`src/rtl/clock_time_ctrl.sv`:
```
// Timekeeping controller: 1 Hz prescaler, BCD HH:MM:SS counters and a
// RUN / SET_H / SET_M mode machine driven by two debounced buttons.
module clock_time_ctrl #(
  parameter int unsigned TICK_DIV = 50_000_000
) (
  input  logic       clk,
  input  logic       rst,
  input  logic       mode_btn,
  input  logic       inc_btn,
  output logic [7:0] hour_bcd,
  output logic [7:0] min_bcd,
  output logic [7:0] sec_bcd,
  output logic [1:0] mode,
  output logic       blink,
  output logic       sec_tick
);

  localparam int unsigned PW = $clog2(TICK_DIV);
  localparam logic [PW-1:0] PCNT_LAST = PW'(TICK_DIV - 1);
  localparam logic [PW-1:0] PCNT_HALF = PW'(TICK_DIV / 2 - 1);

  typedef enum logic [1:0] {
    S_RUN   = 2'd0,
    S_SET_H = 2'd1,
    S_SET_M = 2'd2
  } state_t;

  state_t        state, state_nxt;
  logic [PW-1:0] pcnt, pcnt_nxt;
  logic          phase, phase_nxt;
  logic          mode_q, inc_q;
  logic          tick, mode_edge, inc_edge, leave_set;
  logic [7:0]    hour_nxt, min_nxt, sec_nxt;

  // Wrapping BCD increment; maxv is the last legal value of the field.
  function automatic logic [7:0] bcd_inc(input logic [7:0] v, input logic [7:0] maxv);
    if (v == maxv)          return 8'h00;
    else if (v[3:0] == 4'd9) return {v[7:4] + 4'd1, 4'd0};
    else                    return {v[7:4], v[3:0] + 4'd1};
  endfunction

  assign tick      = (pcnt == PCNT_LAST);
  assign mode_edge = mode_btn & ~mode_q;
  assign inc_edge  = inc_btn & ~inc_q;
  assign leave_set = mode_edge && (state == S_SET_M);
  assign mode      = state;

  always_ff @(posedge clk or posedge rst) begin
    if (rst) state <= S_RUN;
    else     state <= state_nxt;
  end

  always_comb begin
    state_nxt = state;
    if (mode_edge) begin
      unique case (state)
        S_RUN:   state_nxt = S_SET_H;
        S_SET_H: state_nxt = S_SET_M;
        default: state_nxt = S_RUN;
      endcase
    end
  end

  // Prescaler and blink phase; leaving SET_M restarts the second cleanly.
  always_comb begin
    pcnt_nxt  = tick ? '0 : pcnt + PW'(1);
    phase_nxt = phase ^ (tick || (pcnt == PCNT_HALF));
    if (leave_set) begin
      pcnt_nxt  = '0;
      phase_nxt = 1'b0;
    end
  end

  // All time fields resolve in one place so they commit on the same edge.
  always_comb begin
    hour_nxt = hour_bcd;
    min_nxt  = min_bcd;
    sec_nxt  = sec_bcd;
    unique case (state)
      S_RUN: begin
        if (tick) begin
          sec_nxt = bcd_inc(sec_bcd, 8'h59);
          if (sec_bcd == 8'h59) begin
            min_nxt = bcd_inc(min_bcd, 8'h59);
            if (min_bcd == 8'h59) hour_nxt = bcd_inc(hour_bcd, 8'h23);
          end
        end
      end
      S_SET_H: begin
        if (inc_edge && !mode_edge) hour_nxt = bcd_inc(hour_bcd, 8'h23);
      end
      default: begin
        if (inc_edge && !mode_edge) min_nxt = bcd_inc(min_bcd, 8'h59);
        if (mode_edge)              sec_nxt = 8'h00;
      end
    endcase
  end

  always_ff @(posedge clk or posedge rst) begin
    if (rst) begin
      pcnt     <= '0;
      phase    <= 1'b0;
      mode_q   <= 1'b0;
      inc_q    <= 1'b0;
      hour_bcd <= 8'h00;
      min_bcd  <= 8'h00;
      sec_bcd  <= 8'h00;
      blink    <= 1'b0;
      sec_tick <= 1'b0;
    end else begin
      pcnt     <= pcnt_nxt;
      phase    <= phase_nxt;
      mode_q   <= mode_btn;
      inc_q    <= inc_btn;
      hour_bcd <= hour_nxt;
      min_bcd  <= min_nxt;
      sec_bcd  <= sec_nxt;
      blink    <= phase_nxt && (state_nxt != S_RUN);
      sec_tick <= tick && (state == S_RUN);
    end
  end

endmodule

```
`config.mk`:
```
export PLATFORM = asap7
export DESIGN_NAME = clock_time_ctrl
export DESIGN_NICKNAME = d
export VERILOG_FILES = /design/src/rtl/clock_time_ctrl.sv
export SDC_FILE = /design/constraint.sdc
export NUM_CORES = 1
export LEC_CHECK = 0
export BUFFER_PORTS_ARGS = -buffer_cell BUFx2_ASAP7_75t_R
export CAP_MARGIN = 30
export CORE_MARGIN = 1
export CORE_UTILIZATION = 34
export CORNER = TC
export CTS_CLUSTER_SIZE = 12
export DETAILED_ROUTE_END_ITERATION = 16
export PLACE_DENSITY = 0.57
export SLEW_MARGIN = 10
export SYNTH_ARGS = -nofsm -noshare
export SYNTH_HDL_FRONTEND = slang
export SYNTH_SLANG_ARGS = --single-unit
```
`constraint.sdc`:
```
# times in ps, capacitances in fF
create_clock -name clk -period 1050 [get_ports clk]
set_clock_uncertainty 10 [all_clocks]
set_input_delay 52.5 -clock clk [delete_from_list [all_inputs] [get_ports clk]]
set_output_delay 52.5 -clock clk [all_outputs]
set_load 0.5 [all_outputs]
```
### After elaboration in Yosys (flattened, before gate mapping)

Cells that the tools add are included.

| operators by class | value |
|---|---|
| muxes and demuxes | 23 |
| bitwise operators | 6 |
| equality and inequality tests | 15 |
| reductions and logical operators | 15 |
| add/subtract/negate cells | 7 |

Operators by type and width:

| operator | number |
|---|---|
| $mux 8 | 15 |
| $mux 26 | 2 |
| $pmux 8 s2 | 3 |
| $add 26x1->26 const B | 1 |
| $eq 26x25->1 const B | 1 |
| $eq 26x26->1 const B | 1 |
| $add 4x1->4 const B | 6 |
| $eq 8x7->1 const B | 2 |
| $eq 4x4->1 const B | 3 |
| $eq 8x6->1 const B | 1 |
| $ne 2x2->1 const B | 4 |
| $reduce_and 4->1 | 2 |
| $reduce_bool 2->1 | 4 |
| $reduce_and 5->1 | 1 |
| $logic_and 1x1->1 | 4 |
| $pmux 2 s2 | 1 |
| $ne 3x3->1 const B | 1 |
| $not 1->1 | 3 |
| $reduce_and 3->1 | 1 |
| $and 1x1->1 | 2 |
| $eq 2x1->1 const B | 1 |
| $eq 2x2->1 const B | 1 |
| $logic_not 2->1 | 1 |
| $mux 2 | 1 |
| 4 further kinds | 4 |

| storage, ports and cells | value |
|---|---|
| register bits | 57 |
| input bits | 4 |

### Logic depth before layout (Yosys ltp)

Gate-level depths: netlist of the first run.

| depth | value |
|---|---|
| depth after elaboration | 7 |
| gate-level depth with buffers | 8 |
| gate-level depth less buffers | 6 |

### Least setup slack after synthesis of the first run

OpenSTA, ideal clock, no wires.

| timing | value |
|---|---|
| path type | reg2reg |
| from | register pcnt[0] |
| to | register pcnt[22] |
| setup time | 18.5 ps |
| setup slack | 666.5 ps |
| stages on the path, launching flop included | 8 |
| arrival time | 355.0 ps |
| clock period less this slack | 383.5 ps |
| cells stage by stage | DFFASRHQNx1 > OR5x1 > BUFx6f > OR4x2 > OR5x1 > OR3x1 > XOR2x2 > AND2x4 |

| between the ends | value |
|---|---|
| cells in the longest elaborated chain, start to end | 3 |
| elaborated cells on any way between the ends | 4 |

Ends and longest elaborated chain:

| item | line | RTL |
|---|---|---|
| start: declaration | 29 | `logic [PW-1:0] pcnt, pcnt_nxt;` |
| start signal: assignment | 111 | `pcnt <= pcnt_nxt;` |
| $add 26x1->26 / $eq 26x26->1 (equally long branches) | 66, 42 |  |
| $mux 26 * | 66 | `pcnt_nxt = tick ? '0 : pcnt + PW'(1);` |
| $mux 26 * | 68 | `if (leave_set) begin` |
| named net pcnt_nxt[22] | 29 |  |

The timed path passes the listed nets; every way through them passes the cells marked *.
A chain may end at the register's enable or synchronous reset.

### Final worst setup path of the first run

Ends and elaborated chain as after synthesis.

==> results.sh, run 1 <==
export IMPL_status="finished clean"
export IMPL_diode_count=0
export IMPL_area_growth_syn_to_layout_pct=18.2
export IMPL_finalSetupViolCount=0
export IMPL_m4_length_um=51
export IMPL_share_of_power_burned_in_registers_pct=44.4
export IMPL_die_w_um=13.5
export IMPL_layout_nets=404
export IMPL_post_synth_top_area_cell="DFFASRHQNx1_ASAP7_75t_R"
export IMPL_post_dp_hpwl_um=585
export IMPL_total_leakage_power_nw=37.0
export IMPL_p_int_mw=0.116
export IMPL_wl_m2_um=339
export IMPL_global_route_usage_total_pct=5.78
export IMPL_first_pass_grt_wire_length_um=1370
export IMPL_routabilityCongestion=0.532
export IMPL_portion_of_the_post_synthesis_area_used_by_sequential_elements_pct=48.1
export IMPL_hold_ws_ps=6.43
export IMPL_timing_critical_path_to_type="flip-flop"
export IMPL_clkSinkCount=57
export IMPL_worst_endpoint_required_ps=1083
export IMPL_average_detailed_routed_wire_length_per_instance_um=1.66
export IMPL_cts_made_buffers=9
export IMPL_vias_per_cell=6.58
export IMPL_cts_buffer_depth=2
export IMPL_die_y_um=13.5
export IMPL_insertion_delay_ps=60
export IMPL_grt_use_m3_pct=11.1
export IMPL_path_max_fanout=8
export IMPL_via_count=3197
export IMPL_htree_num_levels=3
export IMPL_finalCriticalPeriod_ps=413
export IMPL_grt_start_max_net_pins=58
export IMPL_std_cell_rows=42
export IMPL_worstPathArrival_ps=446
export IMPL_fp_dieArea_um2=182
export IMPL_io_buffer_count=31
export IMPL_class_of_the_tightest_hold_or_removal_check="primary input to flip-flop"
export IMPL_global_route_m2_utilization_pct=13.5
export IMPL_synth_avg_cell_area_um2=0.146
export IMPL_synth_area_um2=44.9
export IMPL_clk_tree_root_cell="BUFx4_ASAP7_75t_R"
export IMPL_max_slew_margin_pct=23.1
export IMPL_first_global_vias=3011
export IMPL_postRouteWirelength_um=808
export IMPL_final_antenna_net_count=0
export IMPL_grt_overflow_total=0
export IMPL_clock_tree_from_tritoncts="done"
export IMPL_switching_power_mw=0.0640
export IMPL_grt_m4_use_pct=1.48
export IMPL_drt_pass1_iter_count=3
export IMPL_power_share_switching_pct=35.5
export IMPL_cells_after_synth=308
export IMPL_unique_cell_type_count_in_the_yosys_netlist=34
export IMPL_detail_route_iter0_violations=81
export IMPL_drive_above_1_share_pct=23.1
export IMPL_yosys_warnings=1
export IMPL_m3WireLength_um=391
export IMPL_worst_slew_pin_transition_ps=246
export IMPL_critPathKind="flip-flop to flip-flop"
export IMPL_total_of_max_cap_violations=0
export IMPL_postCtsSetupRepairBufs=0
export IMPL_synth_seq_cells=57
export IMPL_clk_pin_slew_ps=19
export IMPL_synth_top_cells_by_area="DFFASRHQNx1_ASAP7_75t_R (48%), AND3x1_ASAP7_75t_R (6.0%), NAND2x1_ASAP7_75t_R (3.9%)"
export IMPL_post_synth_top_area_fraction_pct=48.1
export IMPL_hold_viol=0
export IMPL_initial_utilization_pct=34.6
export IMPL_timing_setup_tns_ps=0
export IMPL_power_share_of_the_combinational_group_pct=29.8
export IMPL_number_of_i_o_pins=32
export IMPL_finalMaxSlewViolations=0
export IMPL_min_period_over_period_pct=39.3
export IMPL_drc_errors=0
export IMPL_vdd_ir_drop_max_mv=1.05
export IMPL_core_area_um2=130
export IMPL_maxClockFrequency_mhz=2420
export IMPL_clock_power_share_pct=25.8
export IMPL_setup_worst_path_start_class="flip-flop"
export IMPL_grt_busiest_layer="M2"
export IMPL_rsz0062_at_grt="false"
export IMPL_p_per_area_mw_per_mm2=3390
-- state kept, by name (all words and copies together) (netlist names) --
signal,cells
inc_q,1
phase,1
sec_bcd,8
min_bcd,8
pcnt,26
blink,1
mode_q,1
hour_bcd,8
sec_tick,1
mode,2
-- power by group through the flow --
stage / clock [mW] / combinational [mW] / sequential [mW]
after floorplan: 0 / 0.0457 / 0.0775
after global placement: 0 / 0.0534 / 0.0808
after detailed placement: 0 / 0.0538 / 0.0813
after CTS: 0.0475 / 0.0540 / 0.0800
after global routing: 0.0498 / 0.0571 / 0.0811
final: 0.0465 / 0.0537 / 0.0799
-- cell usage after synthesis, drive strengths merged --
library cell	count
DFFASRHQN	57
AO21	18
NOR3	1
AOI21	7
AOI22	1
NOR2	13
OR4	5
OR5	6
XOR2	3
AO32	2
AO31	1
OAI22	2
BUF	9
AO221	2
OAI21	8
OA21	5
OR2	7
XNOR2	9
AND2	16
AND3	32
TIEHI	1
INV	37
AND5	9
OA211	2
NAND2	20
AND4	17
OR3	18
-- metal layers --
metal,part of all wire [%],vias up
M1,-,1204
M2,42,1817
M3,48,146
M4,6.3,30
M5,3.3,0
M6,0,0
M7,0,-
-- worst max-delay path, cell delays in order (launching register included) --
cell	delay [ps]
DFFASRHQNx1_ASAP7_75t_R	78
OR5x1_ASAP7_75t_R	73
OR4x2_ASAP7_75t_R	65
OR5x1_ASAP7_75t_R	70
OR3x1_ASAP7_75t_R	41
XOR2x2_ASAP7_75t_R	37
AND2x4_ASAP7_75t_R	18
-- what timing repair did --
action	CTS	global route
resized for setup	0	0
hold buffers	2	1
endpoints found under the hold margin	2	1
-- worst paths after layout --
kind / from / end / slack [ps] / cells past startpoint
setup / recovery: pcnt[0] / pcnt[22] / 637 / 6
hold / removal: mode_btn / mode_q / 6 / 2
setup reg to reg: pcnt[0] / pcnt[22] / 637 / 6
hold reg to reg: min_bcd[1] / min_bcd[3] / 51 / 1
max in group asynchronous: rst / min_bcd[0] / 942 / 2
min in group asynchronous: rst / pcnt[3] / 39 / 2
-- cells by family after synthesis --
group                  share of synthesized area, %
AND/OR/NAND/NOR                                30.5
flip-flops                                     48.1
AO/OA/AOI/OAI                                  11.7
buffers and inverters                          5.26
XOR/XNOR                                       4.32
other                                        0.0974
-- area by class of cell --
cell class / instances / area (um2)
Tap cell: 84 / 2.45
Tie cell: 57 / 2.49
Fill cell: 679 / 76.7
Sequential cell: 57 / 21.6
Inverter: 37 / 1.63
Clock buffer: 13 / 1.52
Timing Repair Buffer: 34 / 2.48
Multi-Input combinational cell: 204 / 20.9
-- per-stage QoR --
stage               cells  power (mW)  cell area (um2)  setup WS, ps  util, %
floorplan             364       0.123             47.4           666        -
global placement      470       0.134             51.3           647     39.5
detailed placement    470       0.135             51.3           642     39.5
CTS                   485       0.182             53.0           637     40.8
global route          486       0.188             53.1           628     40.9
finish                486       0.180             53.1           637     40.9
-- placed cells by master (no fill, tap or decap), types with 9 or more instances in the layout --
master and instances:
INVx1_ASAP7_75t_R 36, AND2x2_ASAP7_75t_R 15, AO21x1_ASAP7_75t_R 18, AND4x1_ASAP7_75t_R 17
NAND2x1_ASAP7_75t_R 20, BUFx2_ASAP7_75t_R 35, OR3x1_ASAP7_75t_R 18, NOR2x1_ASAP7_75t_R 13
TIEHIx1_ASAP7_75t_R 57, DFFASRHQNx1_ASAP7_75t_R 57, BUFx4_ASAP7_75t_R 9, AND3x1_ASAP7_75t_R 31
Power figures use the tool's default switching activity.
==> run 2: changes to the inputs <==
- PLACE_DENSITY: 0.57 -> 0.58
- clock period: 1050 -> 340 ps (I/O delays scaled with it)
==> results.sh, run 2 (synthesized netlist as in run 1, its figures left out) <==
export IMPL_critPathKind="flip-flop to flip-flop"
export IMPL_largest_register="pcnt"
export IMPL_power_share_of_the_combinational_group_pct=36.8
export IMPL_min_period_over_period_pct=99.4
export IMPL_std_cell_rows=42
export IMPL_finalCriticalPeriod_ps=338
export IMPL_final_antenna_net_count=0
export IMPL_clock_tree_from_tritoncts="done"
export IMPL_routabilityCongestion=0.528
export IMPL_layout_nets=456
export IMPL_multi_input_comb_area_um2=20.9
export IMPL_global_route_usage_total_pct=6.08
export IMPL_grt_overflow_total=0
export IMPL_insertion_delay_ps=62
export IMPL_reg2reg_depth=6
export IMPL_flip_flop_count_of_the_largest_register_all_copies_and_words_added=26
export IMPL_path_max_fanout=4
export IMPL_finalSetupViolCount=0
export IMPL_power_total_mw=0.620
export IMPL_timing_setup_tns_ps=0
export IMPL_cts_buffer_depth=2
export IMPL_number_of_i_o_pins=32
export IMPL_reg2reg_end="pcnt[22]"
export IMPL_grt_start_max_net_pins=58
export IMPL_drt_pass1_iter_count=3
export IMPL_clk_pin_slew_ps=20
export IMPL_postRouteWirelength_um=864
export IMPL_first_pass_grt_wire_length_um=1410
export IMPL_max_slew_margin_pct=16.6
export IMPL_hold_viol=1
export IMPL_io_buffer_count=31
export IMPL_sequential_cell_area_um2=21.6
export IMPL_drive_above_1_share_pct=32.7
export IMPL_mostFrequentLayoutCells="DFFASRHQNx1_ASAP7_75t_R (57), TIEHIx1_ASAP7_75t_R (57), BUFx3_ASAP7_75t_R (44)"
export IMPL_r2r_slack_ps=2
export IMPL_die_y_um=13.5
export IMPL_detail_route_iter0_violations=58
export IMPL_timing_critical_path_to_type="flip-flop"
export IMPL_share_of_power_burned_in_registers_pct=36.3
export IMPL_total_leakage_power_nw=46.9
export IMPL_first_global_vias=3078
export IMPL_via_count=3404
export IMPL_critical_path_reg2reg_startpoint="pcnt[4]"
export IMPL_die_w_um=13.5
export IMPL_worst_endpoint_required_ps=374
export IMPL_hold_ws_ps=-0.0325
export IMPL_average_detailed_routed_wire_length_per_instance_um=1.60
export IMPL_vdd_ir_drop_max_mv=2.90
export IMPL_violations_in_the_final_reports="hold timing"
export IMPL_vias_per_cell=6.30
export IMPL_cts_made_buffers=9
export IMPL_post_dp_hpwl_um=632
export IMPL_clk_tree_root_cell="BUFx4_ASAP7_75t_R"
export IMPL_maxClockFrequency_mhz=2960
export IMPL_core_area_um2=130
export IMPL_rsz0062_at_grt="true"
export IMPL_worstPathArrival_ps=372
export IMPL_p_per_area_mw_per_mm2=10700
export IMPL_clock_power_share_pct=26.9
export IMPL_clkSinkCount=57
export IMPL_area_growth_syn_to_layout_pct=29.3
export IMPL_diode_count=0
export IMPL_fp_dieArea_um2=182
export IMPL_initial_utilization_pct=34.6
export IMPL_power_share_switching_pct=34.5
export IMPL_p_int_mw=0.406
export IMPL_htree_num_levels=3
export IMPL_class_of_the_tightest_hold_or_removal_check="primary input to asynchronous set/reset pin"
export IMPL_final_fill_count=703
export IMPL_finalMaxSlewViolations=0
export IMPL_drc_errors=0
export IMPL_total_of_max_cap_violations=0
export IMPL_setup_worst_path_start_class="flip-flop"
export IMPL_status="complete, but fails checks"
export IMPL_switching_power_mw=0.214
export IMPL_worst_slew_pin_transition_ps=267
==> run 2: changes by cell type in the layout (fill, tap and decap cells not counted) <==
cell                change
BUFx2_ASAP7_75t_R       +5
BUFx3_ASAP7_75t_R      +44
INVx3_ASAP7_75t_R       +1
BUFx8_ASAP7_75t_R       -1
BUFx6f_ASAP7_75t_R      +3
AO21x2_ASAP7_75t_R      +2
BUFx10_ASAP7_75t_R      +2
AO21x1_ASAP7_75t_R      -2
==> run 2: critical path: stages (launching register included) <==
cell                     delay (ps)
DFFASRHQNx1_ASAP7_75t_R          61
OR5x1_ASAP7_75t_R                54
OR4x2_ASAP7_75t_R                51
OR5x1_ASAP7_75t_R                52
OR3x1_ASAP7_75t_R                38
XOR2x2_ASAP7_75t_R               36
AND2x4_ASAP7_75t_R               18
==> run 2: worst max path at each step <==
stage             from         end
6_report       pcnt[4]    pcnt[22]
5_1_grt        pcnt[4]    pcnt[22]
4_1_cts        pcnt[4]  min_bcd[2]
3_5_place_dp   pcnt[4]  min_bcd[2]
3_3_place_gp   pcnt[4]  min_bcd[2]
2_1_floorplan  pcnt[0]    pcnt[22]
==> run 2: per-layer routing <==
metal | wire, um | track usage (%) | vias up
M2 | 354 | 13.7 | 1927
M4 | 64 | 2.61 | 25
M7 | 0 | 0 | -
M6 | 0 | 0 | 0
M1 | - | - | 1311
M3 | 425 | 11.8 | 141
M5 | 20 | 1.87 | 0
==> run 2: repair_timing <==
action,CTS,global route
hold buffers,8,0
endpoints found under the setup margin,0,6
resized for setup,0,2
hold endpoints to repair,4,0
setup buffers,0,4
==> run 2: area by class of cell <==
cell class                      count  share of cell area [%]
Sequential cell                    57                    37.2
Multi-Input combinational cell    204                    36.0
Timing Repair Buffer               86                    12.3
Tie cell                           57                    4.29
Tap cell                           84                    4.22
Clock buffer                       14                    3.01
Inverter                           37                    2.81
Clock inverter                      1                   0.126
==> run 2: power by group through the flow <==
| stage | Sequential, mW | Combinational [mW] | Clock, mW |
|---|---|---|---|
| after detailed placement | 0.230 | 0.225 | 0 |
| after global placement | 0.230 | 0.224 | 0 |
| after floorplan | 0.239 | 0.141 | 0 |
| after CTS | 0.226 | 0.228 | 0.170 |
| final | 0.225 | 0.228 | 0.167 |
| after global routing | 0.228 | 0.240 | 0.176 |
==> run 2: stage by stage <==
step           cell area (um2)  utilization, %  hold slack, ps  instances  worst slack [ps]
3_5_place_dp              55.3            42.6            14.9        513              6.27
5_1_grt                   58.1            44.7            6.90        540             -2.32
6_report                  58.1            44.7         -0.0325        540              2.11
4_1_cts                   57.7            44.4            5.89        536              3.93
3_3_place_gp              55.3            42.6            14.7        513              7.98
2_1_floorplan             47.4               -           -3.38        364             -35.1
==> run 3: changes to the inputs <==
- BUFFER_PORTS_ARGS: -buffer_cell BUFx2_ASAP7_75t_R -> default
- CORE_UTILIZATION: 34 -> 57
- CTS_CLUSTER_SIZE: 12 -> 16
- DONT_BUFFER_PORTS: default -> 1
- PLACE_DENSITY: 0.58 -> 0.82
==> results.sh, run 3 (synthesized netlist as in run 1, its figures left out) <==
export IMPL_status="complete, but fails checks"
export IMPL_violations_in_the_final_reports="setup timing"
export IMPL_m4_length_um=77
export IMPL_fp_dieArea_um2=118
export IMPL_routabilityCongestion=0.550
export IMPL_cp_top_family="simple AND/OR/NAND/NOR gates"
export IMPL_reg2reg_end="pcnt[22]"
export IMPL_max_slew_margin_pct=17.6
export IMPL_first_global_vias=3152
export IMPL_detailed_place_area_um2=52.1
export IMPL_critPathLaunch="pcnt[2]"
export IMPL_grt_overflow_total=0
export IMPL_std_cell_rows=32
export IMPL_via_count=3436
export IMPL_area_growth_syn_to_layout_pct=25.4
export IMPL_final_fill_count=344
export IMPL_insertion_delay_ps=62
export IMPL_finalCriticalPeriod_ps=342
export IMPL_postRouteWirelength_um=861
export IMPL_die_w_um=10.9
export IMPL_rsz0062_at_grt="true"
export IMPL_clock_tree_from_tritoncts="done"
export IMPL_crit_path_frequent_cell="OR5x1_ASAP7_75t_R"
export IMPL_setup_worst_path_start_class="flip-flop"
export IMPL_diode_count=0
export IMPL_drc_errors=0
export IMPL_path_max_fanout=4
export IMPL_worstPathArrival_ps=379
export IMPL_largest_register="pcnt"
export IMPL_hold_viol=0
export IMPL_worst_hold_path_endpoint="hour_bcd[6]"
export IMPL_placed_cells_incl_taps=459
export IMPL_min_period_over_period_pct=101
export IMPL_layout_cell_area_non_filler_um2=56.3
export IMPL_critPathKind="flip-flop to flip-flop"
export IMPL_maxClockFrequency_mhz=2920
export IMPL_finish_cell_count_without_fillers=500
export IMPL_vias_per_cell=6.87
export IMPL_critPathMaxStageDelay_ps=66
export IMPL_grt_start_max_net_pins=58
export IMPL_worstHoldStart="inc_btn"
export IMPL_finalMaxSlewViolations=0
export IMPL_slowest_cell_on_crit_path="DFFASRHQNx1_ASAP7_75t_R"
export IMPL_worst_slew_pin_transition_ps=264
export IMPL_worst_case_setup_margin_in_the_final_layout_ps=-2.33
export IMPL_class_of_the_tightest_hold_or_removal_check="primary input to flip-flop"
export IMPL_core_area_um2=76.0
export IMPL_hold_path_cell_count=4
export IMPL_drive_above_1_share_pct=29.6
export IMPL_vdd_ir_drop_max_mv=2.57
export IMPL_initial_utilization_pct=59.0
export IMPL_post_dp_hpwl_um=609
export IMPL_global_route_usage_total_pct=9.06
export IMPL_clkSinkCount=57
export IMPL_clk_pin_slew_ps=30
export IMPL_final_antenna_net_count=0
export IMPL_r2r_slack_ps=-2
export IMPL_highest_layer="M5"
export IMPL_finalSetupViolCount=1
export IMPL_layout_nets=435
export IMPL_total_of_max_cap_violations=0
export IMPL_m3WireLength_um=447
export IMPL_drt_pass1_iter_count=3
export IMPL_flip_flop_count_of_the_largest_register_all_copies_and_words_added=26
export IMPL_die_y_um=10.9
export IMPL_worst_endpoint_required_ps=376
export IMPL_timing_critical_path_to_type="flip-flop"
export IMPL_pre_cts_slack_ps=0.998
export IMPL_timing_setup_tns_ps=-2.33
export IMPL_power_total_mw=0.611
export IMPL_average_detailed_routed_wire_length_per_instance_um=1.72
export IMPL_mostFrequentLayoutCells="DFFASRHQNx1_ASAP7_75t_R (57), TIEHIx1_ASAP7_75t_R (57), BUFx3_ASAP7_75t_R (46)"
export IMPL_total_leakage_power_nw=45.1
export IMPL_critical_path_reg2reg_startpoint="pcnt[2]"
export IMPL_detail_route_iter0_violations=82
export IMPL_htree_num_levels=3
export IMPL_crit_chain="OR5x1 -> OR4x2 -> OR5x1 -> OR3x1 -> XOR2x2 -> AND2x4"
export IMPL_io_buffer_count=0
export IMPL_number_of_i_o_pins=32
export IMPL_cts_buffer_depth=2
export IMPL_p_per_area_mw_per_mm2=10900
export IMPL_wl_m2_um=302
export IMPL_reg2reg_depth=6
export IMPL_first_pass_grt_wire_length_um=1430
export IMPL_worst_path_stages=6
export IMPL_clk_tree_root_cell="BUFx2_ASAP7_75t_R"
export IMPL_cts_made_buffers=9
export IMPL_critical_path_n_buffers_inverters=0
run 3: cell types whose count changed in the layout (fill, tap and decap cells not counted), sizes merged:
cell	change
INV	+1
BUF	-21
run 3: tightest hold or removal path: stages:
cell and delay (ps):
AND5x1_ASAP7_75t_R 21, AO31x2_ASAP7_75t_R 18, AND4x1_ASAP7_75t_R 18, AO221x1_ASAP7_75t_R 22
run 3: layer usage:
metal | global-route usage (%) | vias up
M7 | 0 | -
M6 | 0 | 0
M5 | 3.37 | 0
M4 | 2.37 | 39
M3 | 18.8 | 210
M2 | 19.7 | 1919
M1 | - | 1268
run 3: final cells by class:
cell class	instances	area [um2]	area share (%)
Sequential cell	57	21.6	38.4
Tap cell	64	1.87	3.32
Inverter	37	1.63	2.90
Timing Repair Buffer	65	5.85	10.4
Clock inverter	2	0.160	0.285
Clock buffer	14	1.65	2.93
Multi-Input combinational cell	204	21.0	37.4
Tie cell	57	2.49	4.43
run 3: per-stage QoR:
| stage | hold slack [ps] | util [%] |
|---|---|---|
| 3_5_place_dp | -3.24 | 68.4 |
| 5_1_grt | 4.41 | 74.0 |
| 2_1_floorplan | -3.38 | - |
| 4_1_cts | 1.33 | 73.2 |
| 6_report | 6.31 | 74.0 |
| 3_3_place_gp | -3.27 | 68.4 |
run 3: power by group:
group	switching [mW]	internal, mW	leakage, nW
Combinational	0.113	0.108	33.9
Clock	0.0750	0.0876	2.26
Sequential	0.0330	0.195	8.99
run 3: worst max path at each step:
| stage | to | slack (ps) |
|---|---|---|
| after floorplan | pcnt[22] | -35 |
| after global placement | hour_bcd[5] | 6 |
| after detailed placement | min_bcd[2] | 1 |
| after global routing | pcnt[22] | -8 |
| after CTS | pcnt[22] | -2 |
| final | pcnt[22] | -2 |
run 3: what timing repair did:
action,in CTS,in global routing
pin swaps,10,8
endpoints found under the hold margin,65,4
setup buffers,7,5
hold buffers,12,1
resized for setup,1,3
endpoints found under the setup margin,11,19
